File: src/rtl/spi_pkg.sv
// Shared SPI master types and limits.
// Types only: no latency and no flow control.
package spi_pkg;

  localparam int SPI_MAX_DATA_W = 32;
  localparam int SPI_MAX_SS     = 8;

  typedef enum logic [1:0] {
    IDLE,
    SETUP,
    XFER,
    HOLD
  } spi_state_t;

  typedef struct packed {
    logic cpol;
    logic cpha;
  } spi_mode_t;

endpackage

File: src/rtl/spi_clk_gen.sv
// SPI divider: tick_o every H = div_i+1 cycles while run_i is high; lead/trail strobes inside XFER.
// The strobes are combinational from the counter. There is no backpressure: the strobes free-run while run_i is high.
module spi_clk_gen #(
  parameter int DIV_W = 8
) (
  input  logic             clk_i,
  input  logic             rst_n_i,
  input  logic             run_i,
  input  logic             xfer_i,
  input  logic [DIV_W-1:0] div_i,
  output logic             tick_o,
  output logic             lead_tick_o,
  output logic             trail_tick_o
);

  logic [DIV_W-1:0] cnt_q, cnt_d;
  logic             phase_q, phase_d;
  logic             tick;

  always_comb begin
    tick    = run_i && (cnt_q == div_i);
    cnt_d   = cnt_q;
    phase_d = phase_q;
    if (!run_i || tick) begin
      cnt_d = '0;
    end else begin
      cnt_d = cnt_q + 1'b1;
    end
    // phase 0 means the next sclk edge is a leading edge
    if (!xfer_i) begin
      phase_d = 1'b0;
    end else if (tick) begin
      phase_d = ~phase_q;
    end
    tick_o       = tick;
    lead_tick_o  = xfer_i && tick && !phase_q;
    trail_tick_o = xfer_i && tick && phase_q;
  end

  always_ff @(posedge clk_i) begin
    if (!rst_n_i) begin
      cnt_q   <= '0;
      phase_q <= 1'b0;
    end else begin
      cnt_q   <= cnt_d;
      phase_q <= phase_d;
    end
  end

endmodule

File: src/rtl/spi_master.sv
// SPI master: done arrives (2*DATA_W+2)*H+1 cycles after start. A start seen while busy is dropped; there is no queueing.
// Optional SPI_MASTER_LSB_FIRST_EN adds a lsb_first input that selects the bit order per transfer.
import spi_pkg::*;

module spi_master #(
  parameter int  DATA_W = 16,
  parameter int  NUM_SS = 4,
  parameter int  DIV_W  = 8,
  localparam int SS_W   = (NUM_SS > 1) ? $clog2(NUM_SS) : 1
) (
  input  logic              clk,
  input  logic              rst_n,
  input  logic              start,
  input  logic [DATA_W-1:0] wr_data,
  input  logic [SS_W-1:0]   ss_sel,
  input  logic              cpol,
  input  logic              cpha,
`ifdef SPI_MASTER_LSB_FIRST_EN
  input  logic              lsb_first,
`endif
  input  logic [DIV_W-1:0]  clk_div,
  input  logic              miso,
  output logic              busy,
  output logic              done,
  output logic [DATA_W-1:0] rd_data,
  output logic              sclk,
  output logic              mosi,
  output logic [NUM_SS-1:0] ss_n
);

  localparam int CNT_W = $clog2(SPI_MAX_DATA_W);

  spi_state_t        state_q, state_d;
  spi_mode_t         mode_q, mode_d;
  logic [DIV_W-1:0]  div_q, div_d;
  logic [NUM_SS-1:0] ss_n_q, ss_n_d;
  logic              sclk_q, sclk_d;
  logic              mosi_q, mosi_d;
  logic [DATA_W-1:0] tx_q, tx_d;
  logic [DATA_W-1:0] rx_q, rx_d;
  logic [DATA_W-1:0] rd_q, rd_d;
  logic              done_q, done_d;
  logic [CNT_W-1:0]  bit_cnt_q, bit_cnt_d;
  logic              lsb_q, lsb_d, lsb_in;
  logic              tick, lead_tick, trail_tick;
  logic              sample, shift;

`ifdef SPI_MASTER_LSB_FIRST_EN
  assign lsb_in = lsb_first;
`else
  assign lsb_in = 1'b0;
`endif

  function automatic logic head_bit(input logic [DATA_W-1:0] w, input logic lsb);
    return lsb ? w[0] : w[DATA_W-1];
  endfunction

  function automatic logic [DATA_W-1:0] drop_head(input logic [DATA_W-1:0] w, input logic lsb);
    return lsb ? {1'b0, w[DATA_W-1:1]} : {w[DATA_W-2:0], 1'b0};
  endfunction

  spi_clk_gen #(
    .DIV_W (DIV_W)
  ) u_clk_gen (
    .clk_i        (clk),
    .rst_n_i      (rst_n),
    .run_i        (state_q != IDLE),
    .xfer_i       (state_q == XFER),
    .div_i        (div_q),
    .tick_o       (tick),
    .lead_tick_o  (lead_tick),
    .trail_tick_o (trail_tick)
  );

  always_comb begin
    state_d   = state_q;
    mode_d    = mode_q;
    div_d     = div_q;
    ss_n_d    = ss_n_q;
    sclk_d    = sclk_q;
    mosi_d    = mosi_q;
    tx_d      = tx_q;
    rx_d      = rx_q;
    rd_d      = rd_q;
    done_d    = 1'b0;
    bit_cnt_d = bit_cnt_q;
    lsb_d     = lsb_q;
    sample    = mode_q.cpha ? trail_tick : lead_tick;
    shift     = mode_q.cpha ? lead_tick : trail_tick;

    unique case (state_q)
      IDLE: begin
        mosi_d = 1'b0;
        if (start) begin
          state_d     = SETUP;
          mode_d.cpol = cpol;
          mode_d.cpha = cpha;
          div_d       = clk_div;
          sclk_d      = cpol;
          lsb_d       = lsb_in;
          bit_cnt_d   = '0;
          rx_d        = '0;
          tx_d        = wr_data;
          // an out-of-range ss_sel matches no line, so nothing is selected
          for (int i = 0; i < NUM_SS; i++) begin
            ss_n_d[i] = (ss_sel != SS_W'(i));
          end
          if (!cpha) begin
            mosi_d = head_bit(wr_data, lsb_in);
            tx_d   = drop_head(wr_data, lsb_in);
          end
        end
      end
      SETUP: begin
        if (tick) state_d = XFER;
      end
      XFER: begin
        if (lead_tick || trail_tick) sclk_d = ~sclk_q;
        if (shift) begin
          mosi_d = head_bit(tx_q, lsb_q);
          tx_d   = drop_head(tx_q, lsb_q);
        end
        if (sample) begin
          rx_d = lsb_q ? {miso, rx_q[DATA_W-1:1]} : {rx_q[DATA_W-2:0], miso};
        end
        if (trail_tick) begin
          bit_cnt_d = bit_cnt_q + 1'b1;
          if (bit_cnt_q == CNT_W'(DATA_W - 1)) state_d = HOLD;
        end
      end
      HOLD: begin
        if (tick) begin
          state_d = IDLE;
          ss_n_d  = '1;
          done_d  = 1'b1;
          rd_d    = rx_q;
          mosi_d  = 1'b0;
        end
      end
    endcase
  end

  always_ff @(posedge clk) begin
    if (!rst_n) begin
      state_q   <= IDLE;
      mode_q    <= '0;
      div_q     <= '0;
      ss_n_q    <= '1;
      sclk_q    <= 1'b0;
      mosi_q    <= 1'b0;
      tx_q      <= '0;
      rx_q      <= '0;
      rd_q      <= '0;
      done_q    <= 1'b0;
      bit_cnt_q <= '0;
      lsb_q     <= 1'b0;
    end else begin
      state_q   <= state_d;
      mode_q    <= mode_d;
      div_q     <= div_d;
      ss_n_q    <= ss_n_d;
      sclk_q    <= sclk_d;
      mosi_q    <= mosi_d;
      tx_q      <= tx_d;
      rx_q      <= rx_d;
      rd_q      <= rd_d;
      done_q    <= done_d;
      bit_cnt_q <= bit_cnt_d;
      lsb_q     <= lsb_d;
    end
  end

  assign busy    = (state_q != IDLE);
  assign done    = done_q;
  assign rd_data = rd_q;
  assign sclk    = sclk_q;
  assign mosi    = mosi_q;
  assign ss_n    = ss_n_q;

endmodule

File: config.mk
export PLATFORM = asap7
export DESIGN_NAME = spi_master
export DESIGN_NICKNAME = d
export VERILOG_FILES = /design/src/rtl/spi_pkg.sv /design/src/rtl/spi_clk_gen.sv /design/src/rtl/spi_master.sv
export SDC_FILE = /design/constraint.sdc
export NUM_CORES = 1
export LEC_CHECK = 0
export BUFFER_PORTS_ARGS = -buffer_cell BUFx2_ASAP7_75t_R
export CORE_MARGIN = 1.5
export CORE_UTILIZATION = 55
export CORNER = TC
export CTS_CLUSTER_SIZE = 30
export DETAILED_ROUTE_END_ITERATION = 6
export PLACE_DENSITY = 0.8
export SYNTH_ARGS = -nofsm -noshare
export SYNTH_HDL_FRONTEND = slang
export SYNTH_SLANG_ARGS = --single-unit
File: constraint.sdc
# times in ps, capacitances in fF
create_clock -name clk -period 850 [get_ports clk]
set_input_delay 85 -clock clk [delete_from_list [all_inputs] [get_ports clk]]
set_output_delay 85 -clock clk [all_outputs]
set_load 1 [all_outputs]
# After elaboration in Yosys (flattened, before gate mapping)
# Cells that the tools add are included.
[totals]
reg_bits = 80
latch_bits = 0
ramBits = 0
rom_bits = 0
wordCells = 90
n_memories = 0
[classes]
add_sub_neg = 2
n_mul = 0
div_mod_pow = 0
order_cmp = 0
eq_ne = 16
shift = 0
n_mux = 30
n_bitwise = 3
n_reduce_logical = 26
[op_table]
columns = ["operator", "n"]
rows = [
  ["$mux W16", 5],
  ["$pmux W16 S2", 2],
  ["$ne A2 B2 Y1 const B", 10],
  ["$reduce_and A3 Y1", 6],
  ["$mux W2", 5],
  ["$mux W5", 2],
  ["$pmux W5 S2", 1],
  ["$mux W1", 9],
  ["$add A8 B1 Y8 const B", 1],
  ["$eq A8 B8 Y1", 1],
  ["$mux W4", 2],
  ["$pmux W2 S4", 1],
  ["$pmux W4 S2", 1],
  ["$reduce_and A2 Y1", 4],
  ["$reduce_bool A2 Y1", 4],
  ["$add A5 B1 Y5 const B", 1],
  ["$eq A5 B4 Y1 const B", 1],
  ["$reduce_and A5 Y1", 1],
  ["$eq A2 B2 Y1 const B", 2],
  ["$logic_and A1 B1 Y1", 4],
  ["$not A1 Y1", 3],
  ["$pmux W1 S3", 1],
  ["$reduce_bool A3 Y1", 1],
  ["$eq A2 B1 Y1 const B", 1],
  ["6 further kinds", 8],
]

# Longest topological paths before layout
# Gate-level depths: netlist of the first run.
[logic_depth]
depth_word = 7
depth_mapped = 7
mapped_depth_nobuf = 5

# Modules after synthesis
# Synthesis of the first run repeated with hierarchy kept, for this count alone.
[unflattened]
hier_cells = 485
hier_area_um2 = 62.009
[modules_own_cells]
columns = ["mod", "n_inst", "cells_each", "area_each_um2", "seq_area_each_um2"]
rows = [
  ["spi_master", 1, 424, 52.809, 20.704],
  ["spi_clk_gen", 1, 61, 9.200, 2.624],
]

# Least setup slack after synthesis of the first run
# No wires, ideal clock.
[synth_timing]
kind = "register to register"
from = "register u_clk_gen.cnt_q[0]"
to = "register tx_q[10]"
setup_time_ps = 17.0
arrival_ps = 277.2
required_time_ps = 833.0
setup_slack_ps = 555.9
path_stages_with_launch = 8
path_cell_list = "DFFHQNx1 > BUFx6f > XOR2x1 > OR4x1 > OR4x2 > NAND2x2 > BUFx6f > AO21x2"
[synth_between]
elab_chain_cells = 7
[synth_rtl]
columns = ["item", "line", "rtl"]
rows = [
  ["from (decl)", "spi_clk_gen.sv:16", "logic [DIV_W-1:0] cnt_q, cnt_d;"],
  ["from (signal assigned)", "spi_clk_gen.sv:45", "cnt_q <= cnt_d;"],
  ["$eq A8 B8 Y1 (*)", "spi_clk_gen.sv:21", "tick = run_i && (cnt_q == div_i);"],
  ["$logic_and A1 B1 Y1 (*)", "spi_clk_gen.sv:21", ""],
  ["$logic_and A1 B1 Y1 (*)", "spi_clk_gen.sv:36, spi_clk_gen.sv:37", ""],
  ["$logic_and A1 B1 Y1 (on tied branches)", "spi_clk_gen.sv:37, spi_clk_gen.sv:36", ""],
  ["$mux W1 (*)", "spi_master.sv:89", "shift = mode_q.cpha ? lead_tick : trail_tick;"],
  ["$ne A2 B2 Y1 (no source line) (*)", "-", ""],
  ["$reduce_and A3 Y1 (no source line) (*)", "-", ""],
  ["to (signal assigned)", "spi_master.sv:164", "tx_q <= tx_d;"],
  ["to (decl)", "spi_master.sv:39", "logic [DATA_W-1:0] tx_q, tx_d;"],
]
# Every way passes the cells marked *; elsewhere a longest branch is shown, timed or not.
# A chain may end at the register's enable or synchronous reset.

# Final worst setup path of the first run
[layout_timing]
from = "register state_q[1]"
to = "register tx_q[11]"
[layout_between]
elab_chain_cells = 7
[layout_rtl]
columns = ["item", "line", "rtl"]
rows = [
  ["from (decl)", "spi_master.sv:33", "spi_state_t state_q, state_d;"],
  ["from (signal assigned)", "spi_master.sv:158", "state_q <= state_d;"],
  ["$reduce_bool A2 Y1", "spi_master.sv:67", ".run_i (state_q != IDLE),"],
  ["$logic_and A1 B1 Y1", "spi_clk_gen.sv:21", ""],
  ["$logic_and A1 B1 Y1", "spi_clk_gen.sv:36, spi_clk_gen.sv:37", ""],
  ["$logic_and A1 B1 Y1 (on tied branches)", "spi_clk_gen.sv:37, spi_clk_gen.sv:36", ""],
  ["$mux W1", "spi_master.sv:89", ""],
  ["$ne A2 B2 Y1 (no source line)", "-", ""],
  ["$reduce_and A3 Y1 (no source line)", "-", ""],
]
# Several ways; a longest one is shown, not always the timed one.

==> impl_metrics.ini, run 1 <==
[power_and_ir_drop]
ir_drop_mv = 1.50
power_leakage_nw = 57.0
power_density_nw_per_um2 = 4090

[detailed_routing]
totalWireLength_mm = 1.10
ant_nets = 0
post-route-drc-count = 0
wl_per_cell_um = 1.89
drt_iter0_markers = 151
viasPerCell = 7.39
via_count = 4284
drt_pass1_iterations = 4

[finish]
layout_commonest_cell = DFFHQNx1
final_cell_mix = DFFHQNx1 (80), BUFx2 (67), INVx1 (65), OA211x2 (42), NAND2x1 (37)
diodes = 0
drive_gt1_share_pct = 35.7
syn_to_final_growth_pct = 8.40
nets = 531
utilization_pct = 60.9
finish.instance_area_sq_um = 64.7

[logic_synthesis]
syn-cell-area_sq_um = 59.7
yosys_warnings = 1
syn_inst = 466
ys_async_sr_fraction_pct = 0
syn_area_per_cell_sq_um = 0.128
synth_cell_types = 30
synth-xor-area-share_pct = 5.40
synth_comb_area_leader = simple AND/OR/NAND/NOR gates
synth-seq-area-share_pct = 39.1
synth_simple_gate_area_share_pct = 23.9
syn_nets = 498
synth_compound_area_share_pct = 21.9
synth_seq_cells = 80
synth_fa_ha_area_share_pct = 0
ys.flop_type = DFFHQNx1

[grt]
grt_max_degree = 86
overflow = 0
grt_pass1_vias = 4039
grtUsageTotal_pct = 7.39
grt_pass1_wl_mm = 1.81

[floorplanning]
rows = 38
fp.coreArea_sq_um = 106
die_w_um = 13.4
die_y_um = 13.4
io-pin-count = 56
initial_utilization_pct = 56.1
dieArea_sq_um = 180

[run]
max_cap_viol_count = 0

[timing]
timing.fmax_mhz = 2390
fin_skew_ps = 5.97
tightest_slew_ps = 242
relSlewSlack_pct = 24.4
fin_crit_ps = 419
timing.hold.ws_ps = 46.7
finalMaxSlewViolations = 0
post-route-period-util_pct = 49.2
rsz0062_at_grt = no
finalHoldViolCount = 0
setup_viol = 0
timing.setup.tns_ps = 0

[clock_network]
clock-sinks = 80
cts_max_path_buffers = 2
htreeDepth = 3
ctsRootBufferMaster = BUFx2
clkTransAtPathRegs_ps = 37
clock_latency_ps = 64
ctsResizeCount = 0
numCtsBuffers = 9
ctsHoldBuffers = 0
cts_tree = built
cts_setup_buffers = 0

[critical_path]
start_kind = flop
cp_slowest_cell = OR4x2
path_buf_inv = 1
path_delay_family = simple AND/OR/NAND/NOR gates
cp_max_fo = 22
crit_path_max_incr_delay_ps = 89
arrival_ps = 471
cp.required_ps = 902
worstSetupPathType = reg2reg
cp-end-kind = flop
worstPathCellList = INVx1, NAND2x1, OR4x2, NAND2x2, AO21x2

[place]
hpwlAfterDp_um = 780
globalplace.congestion = 0.527
dpl_cell_area_sq_um = 63.1
numPortBuffers = 55

[hold_path]
hp-class = in2reg

[outcome]
status = finished, final reports clean
worst register-to-register path, delay by kind of cell, from the launching register on:
| kind | cells | stage delay [ps] |
|---|---|---|
| compound gates | 1 | 32 |
| buf+inv | 1 | 80 |
| flops | 1 | 79 |
| simple gates | 3 | 218 |
power breakdown:
part | leakage [nW] | total, W | switching [W] | internal, W
sequential | 17.7 | 0.000133 | 0.00000873 | 0.000124
combinational | 37.4 | 0.0000646 | 0.0000336 | 0.0000310
clock | 1.88 | 0.0000672 | 0.0000369 | 0.0000304
total | 57.0 | 0.000265 | 0.0000792 | 0.000186
registers in the layout, indices dropped and copies added, names as in the netlist:
signal,flops
rd_data,16
mode_q,1
tx_q,16
sclk,1
mosi,1
div_q,8
state_q,2
bit_cnt_q,5
ss_n,4
done,1
u_clk_gen.cnt_q,8
rx_q,16
u_clk_gen.phase_q,1
cells in the mapped netlist (3+ instances only):
master | n | area share, %
AO21x1 | 23 | 3.4
AOI21x1 | 3 | 0.59
NOR2x1 | 3 | 0.44
OA211x2 | 42 | 8.2
OR4x1 | 8 | 1.4
DFFHQNx1 | 80 | 39
AO21x2 | 10 | 1.7
AO221x1 | 20 | 4.9
OA21x2 | 3 | 0.51
XNOR2x2 | 9 | 2.4
OAI21x1 | 5 | 0.98
AND2x2 | 24 | 3.5
AOI22x1 | 6 | 1.5
XOR2x2 | 10 | 2.7
OR3x1 | 14 | 2.1
NAND2x1 | 37 | 5.4
BUFx6f | 6 | 1.5
INVx1 | 65 | 4.8
AND4x1 | 30 | 5.1
AND3x1 | 26 | 3.8
OR2x2 | 5 | 0.73
BUFx2 | 28 | 3.4
metrics by stage:
step                      power, W  setup slack [ps]  std cells
after global routing      0.000273               415        580
after floorplan           0.000195               556        466
after detailed placement  0.000202               440        564
final                     0.000265               431        580
after CTS                 0.000265               441        580
after global placement    0.000201               446        564
layer usage:
metal	wire [um]	vias up	GRT usage, %
M7	0	-	0
M6	0	0	0
M5	45	0	2.28
M4	99	51	2.07
M3	553	253	15.4
M2	400	2290	16.0
M1	-	1690	-
cells by family (layout without fill, tap and decap cells):
logic type	after synthesis	after routing
XOR/XNOR	20	20
AO/OA/AOI/OAI	113	113
buffers and inverters	100	138
flip-flops	80	80
AND/OR/NAND/NOR	153	153
worst paths after layout:
kind	slack (ps)	to	from	depth (start not counted)
setup / recovery	431	tx_q[11]$_SDFFE_PN0P_	state_q[1]$_SDFFE_PN0P_	5
setup reg to reg	431	tx_q[11]$_SDFFE_PN0P_	state_q[1]$_SDFFE_PN0P_	5
hold reg to reg	52	rx_q[8]$_SDFFE_PN0P_	rx_q[8]$_SDFFE_PN0P_	1
hold / removal	47	div_q[6]$_SDFFE_PN0P_	clk_div[6]	2
area by class of cell:
type / count / area, sq um
Clock buffer: 15 / 1.55
Clock inverter: 1 / 0.0729
Timing Repair Buffer: 57 / 4.18
Multi-Input combinational cell: 286 / 30.5
Tap cell: 76 / 2.22
Sequential cell: 80 / 23.3
Inverter: 65 / 2.84
Fill cell: 566 / 41.6
No activity file was read; power rests on OpenSTA's default activity.
==> run 2: changes to the inputs <==
--- a/config.mk
+++ b/config.mk
@@ -7,7 +7,7 @@
 export LEC_CHECK = 0
 export BUFFER_PORTS_ARGS = -buffer_cell BUFx2_ASAP7_75t_R
 export CORE_MARGIN = 1.5
-export CORE_UTILIZATION = 55
+export CORE_UTILIZATION = 53
 export CORNER = TC
 export CTS_CLUSTER_SIZE = 30
 export DETAILED_ROUTE_END_ITERATION = 6
==> constraint.sdc (replaced) <==
# times in ps, capacitances in fF
create_clock -name clk -period 360 [get_ports clk]
set_input_delay 36 -clock clk [delete_from_list [all_inputs] [get_ports clk]]
set_output_delay 36 -clock clk [all_outputs]
set_load 1 [all_outputs]
==> impl_metrics.ini, run 2 (synthesis results as in run 1) <==
[power_and_ir_drop]
power_density_nw_per_um2 = 9520
intPower_w = 0.000434
combPwrFrac_pct = 25.5
power_leakage_nw = 59.5
ir_drop_mv = 3.67
netSwitchingFraction_pct = 31.9
netSwitchingPower_w = 0.000203
seq_power_share_pct = 48.4
p_clk_share_pct = 26.0

[outcome]
status = finished, final reports clean

[timing]
post-route-period-util_pct = 90.6
relSlewSlack_pct = 45.6
setup_ws_ps = 33.9
timing.fmax_mhz = 3070
finalMaxSlewViolations = 0
timing.hold.ws_ps = 8.68
finalHoldViolCount = 0
timing.setup.tns_ps = 0
tightest_slew_ps = 174
setup_viol = 0
rsz0062_at_grt = no
fin_crit_ps = 326
fin_skew_ps = 6.92

[floorplanning]
io-pin-count = 56
fp.coreArea_sq_um = 109
initial_utilization_pct = 55.0
rows = 38
die_w_um = 13.6
die_y_um = 13.6
dieArea_sq_um = 185

[critical_path]
cp_max_fo = 12
start_kind = flop
cp-end-kind = flop
worstPathCellList = XOR2x2, OR4x1, OR4x1, NAND2x2, AO21x1
cp_common_cell = OR4x1
cp.required_ps = 416
arrival_ps = 382
cp_slowest_cell = DFFHQNx1
worstSetupPathType = reg2reg
crit_path_max_incr_delay_ps = 81

[clock_network]
cts_max_path_buffers = 2
clkTransAtPathRegs_ps = 44
htreeDepth = 3
ctsRootBufferMaster = BUFx2
numCtsBuffers = 9
ctsResizeCount = 0
clock_latency_ps = 69
cts_tree = built
clock-sinks = 80

[run]
max_cap_viol_count = 0

[hold_path]
hp-class = in2reg

[detailed_routing]
via_count = 4243
viasPerCell = 7.05
ant_nets = 0
totalWireLength_mm = 1.06
drt_pass1_iterations = 4
post-route-drc-count = 0
wl_per_cell_um = 1.76
drt_iter0_markers = 168

[finish]
multi_input_area_sq_um = 30.5
diodes = 0
final_cell_mix = DFFHQNx1 (80), BUFx2 (79), INVx1 (65), OA211x2 (42), NAND2x1 (37)
layout_commonest_cell = DFFHQNx1
nets = 553
regArea_sq_um = 23.3
fillers = 568
syn_to_final_growth_pct = 12.1
drive_gt1_share_pct = 38.4
utilization_pct = 61.7

[place]
globalplace.congestion = 0.522
pre_cts_slack_ps = 43.4
numPortBuffers = 55
hpwlAfterDp_um = 750

[grt]
overflow = 0
grtUsageTotal_pct = 7.12
grt_pass1_wl_mm = 1.72
grt_max_degree = 84
grt_pass1_vias = 3908
[run 2: cell count changes in the layout (fill, tap and decap cells not counted), moves of 2 or more]
cell	delta
BUFx4f	-2
INVx3	+2
BUFx3	+6
BUFx2	+12
[run 2: metal layers]
layer  up-vias  wire length (um)  GRT usage [%]
M1        1734                 -              -
M2        2206               405           15.7
M3         252               503           14.0
M4          51                89           1.82
M5           0                61           3.36
M6           0                 0              0
M7           -                 0              0
[run 2: final timing paths]
check                                             end  slack, ps                          start  cells after the start
worst min-delay path            div_q[6]$_SDFFE_PN0P_          9                     clk_div[6]                      3
worst min register to register  rx_q[14]$_SDFFE_PN0P_         52          rx_q[14]$_SDFFE_PN0P_                      1
worst max-delay path             rx_q[1]$_SDFFE_PN0P_         34  u_clk_gen.cnt_q[1]$_SDFF_PP0_                      5
worst max register to register   rx_q[1]$_SDFFE_PN0P_         34  u_clk_gen.cnt_q[1]$_SDFF_PP0_                      5
[run 2: critical path, delay by kind of cell, from the launching register on]
family,cells,cell delay [ps]
DFF,1,81
and+or+nand+nor,3,167
AOI/OAI and AO/OA,1,24
xor gates and xnor gates,1,39
[run 2: through the flow]
step	cells	area, sq um	power (W)
2_1_floorplan	466	59.7	0.000460
3_3_place_gp	571	63.8	0.000479
3_5_place_dp	571	63.8	0.000481
4_1_cts	600	66.8	0.000639
5_1_grt	602	67.0	0.000657
6_report	602	67.0	0.000638
[run 2: power groups by stage]
stage               clock network, W  logic [W]  registers [W]
detailed placement                 0   0.000159       0.000321
global route                0.000176   0.000171       0.000310
global placement                   0   0.000157       0.000321
CTS                         0.000168   0.000162       0.000309
finish                      0.000166   0.000163       0.000309
floorplan                          0   0.000141       0.000319
[run 2: repair_timing]
item / CTS / global route
endpoints found under the hold margin: 12 / 3
hold buffers: 13 / 2
setup buffers: 0 / 0
[run 2: final cells by class]
type	count	area share [%]
Clock buffer	10	1.63
Clock inverter	6	1.48
Inverter	65	4.25
Multi-Input combinational cell	286	45.6
Sequential cell	80	34.8
Tap cell	76	3.31
Timing Repair Buffer	79	8.88
==> run 3: changes to the inputs <==
--- a/config.mk
+++ b/config.mk
@@ -6,12 +6,14 @@
 export NUM_CORES = 1
 export LEC_CHECK = 0
 export BUFFER_PORTS_ARGS = -buffer_cell BUFx2_ASAP7_75t_R
-export CORE_MARGIN = 1.5
 export CORE_UTILIZATION = 53
 export CORNER = TC
 export CTS_CLUSTER_SIZE = 30
 export DETAILED_ROUTE_END_ITERATION = 6
+export GPL_TIMING_DRIVEN = 0
 export PLACE_DENSITY = 0.8
 export SYNTH_ARGS = -nofsm -noshare
 export SYNTH_HDL_FRONTEND = slang
+export SYNTH_HIERARCHICAL = 1
+export SYNTH_MINIMUM_KEEP_SIZE = 0
 export SYNTH_SLANG_ARGS = --single-unit
==> impl_metrics.ini, run 3 <==
[clock_network]
clock-sinks = 80
numCtsBuffers = 9
clkTransAtPathRegs_ps = 23
cts_tree = built
htreeDepth = 3
clock_latency_ps = 63
ctsRootBufferMaster = BUFx4
cts_max_path_buffers = 2

[floorplanning]
dieArea_sq_um = 164
die_w_um = 12.8
fp.coreArea_sq_um = 113
die_y_um = 12.8
initial_utilization_pct = 54.8
io-pin-count = 56
rows = 39

[finish]
nets = 622
layout_commonest_cell = BUFx2
syn_to_final_growth_pct = 18.4
final_cell_mix = BUFx2 (84), DFFHQNx1 (79), INVx1 (69), OA211x2 (60), AO21x1 (44)
diodes = 0
drive_gt1_share_pct = 51.3
fillers = 583
final_cells = 672

[grt]
grtUsagem3_pct = 19.3
busiest_layer = M2
grtUsageTotal_pct = 9.57
grt_pass1_wl_mm = 2.05
m4_usage_pct = 2.70
grt_util_m2_pct = 22.0
grt_pass1_vias = 4373
grt_max_degree = 13
overflow = 0

[timing]
timing.fmax_mhz = 2750
timing.hold.ws_ps = 4.38
tightest_slew_ps = 55.7
relSlewSlack_pct = 82.6
finalMaxSlewViolations = 0
post-route-period-util_pct = 101
finalHoldViolCount = 0
setup_viol = 8
setup_ws_ps = -3.12
fin_skew_ps = 3.78
rsz0062_at_grt = yes
fin_crit_ps = 363

[detailed_routing]
drt_iter0_markers = 110
totalWireLength_mm = 1.29
wl_per_cell_um = 1.92
ant_nets = 0
post-route-drc-count = 0
viasPerCell = 7.15
via_count = 4805
drt_pass1_iterations = 4

[critical_path]
worstSetupPathType = reg2reg
cp_max_fo = 6
arrival_ps = 423
worstPathCellList = INVx2, XOR2x2, AND4x1, AND3x4, AND3x1, BUFx6f, AND2x4, AOI211x1, BUFx3, OA211x2, AO21x2
cp-end-kind = flop
path_buf_inv = 3
start_kind = flop
crit_path_max_incr_delay_ps = 61
cp.required_ps = 420
cp_slowest_cell = DFFHQNx1
path_delay_family = simple AND/OR/NAND/NOR gates

[logic_synthesis]
ys.flop_type = DFFHQNx1
synth_most_common_cell = DFFHQNx1
synth_comb_area_leader = compound AO/OA/AOI/OAI gates
synth_simple_gate_area_share_pct = 18.7
yosys-top-cells-count = DFFHQNx1 (80), INVx1 (74), OA211x2 (60)
yosysTopAreaCell = DFFHQNx1
synth-seq-area-share_pct = 37.6
syn_inst = 485
syn-cell-area_sq_um = 62.0
synth_cell_types = 37
ys_async_sr_fraction_pct = 0
syn_nets = 517
yosys_warnings = 33
synth_compound_area_share_pct = 27.4
synth.top_cell.area_share_pct = 37.6
synth_seq_cells = 80
synth.top_cells.by_area = DFFHQNx1 (38%), OA211x2 (11%), AO21x1 (6.2%)
syn_area_per_cell_sq_um = 0.128
synth_fa_ha_area_share_pct = 0
synth-xor-area-share_pct = 4.96

[place]
place_inst = 617
pre_cts_slack_ps = -23.7
hpwlAfterDp_um = 892
numPortBuffers = 54
globalplace.congestion = 0.545

[outcome]
violations = setup timing
status = finished with violations

[run]
max_cap_viol_count = 0

[power_and_ir_drop]
power_leakage_nw = 73.7
power_density_nw_per_um2 = 7410
power_w = 0.000544
ir_drop_mv = 3.36

[hold_path]
hp-class = in2reg
run 3: final timing paths:
path / startpoint / endpoint / slack [ps] / cells past startpoint
worst max register to register: div_q[1]$_SDFFE_PN0P_ / tx_q[8]$_SDFFE_PN0P_ / -3 / 11
worst min-delay path: clk_div[1] / div_q[1]$_SDFFE_PN0P_ / 4 / 2
worst max-delay path: div_q[1]$_SDFFE_PN0P_ / tx_q[8]$_SDFFE_PN0P_ / -3 / 11
worst min register to register: bit_cnt_q[3]$_SDFFE_PN0P_ / bit_cnt_q[3]$_SDFFE_PN0P_ / 65 / 1
run 3: area by class of cell:
class                           count  area (sq um)  share of cell area (%)
Buffer                             38          3.50                    4.77
Clock buffer                       13          1.39                    1.89
Clock inverter                      2         0.146                   0.199
Inverter                           78          3.56                    4.85
Multi-Input combinational cell    287          31.7                    43.2
Sequential cell                    80          23.3                    31.8
Tap cell                           78          2.27                    3.10
Timing Repair Buffer               96          7.49                    10.2
run 3: what timing repair did:
item                                    in CTS  in global routing
setup buffers                               24                  9
gates cloned                                 1                  0
endpoints found under the setup margin      27                 26
resized for setup                            7                  3
endpoints found under the hold margin        1                  7
pin swaps                                    3                 10
hold buffers                                 1                  7
run 3: metal layers:
layer,share of wire [%],routed length (um)
M3,49,636
M7,0,0
M2,38,492
M6,0,0
M5,2.4,31
M4,9.9,128
run 3: stage by stage:
step | util (%) | instance area [sq um] | setup TNS (ps)
floorplan | - | 62.2 | -9.36
global placement | 60.5 | 68.5 | -373
detailed placement | 60.5 | 68.5 | -430
CTS | 63.9 | 72.3 | 0
global route | 64.9 | 73.4 | -118
finish | 64.9 | 73.4 | -15.0
run 3: power by group:
group	internal (W)	switching, W	leakage [nW]
registers	0.000274	0.00000445	17.7
clock network	0.0000674	0.0000879	1.77
logic	0.0000586	0.0000520	54.2
run 3: worst register-to-register path, delay by kind of cell (launching register included):
kind | cells | stage delay, ps
xor gates and xnor gates | 1 | 35
DFF | 1 | 61
and+or+nand+nor | 4 | 118
AOI/OAI and AO/OA | 3 | 77
buffers and inverters | 3 | 70
run 3: logic make-up after synthesis:
group / after synthesis
flops: 80
buf+inv: 118
compound gates: 149
xor+xnor: 19
simple gates: 119
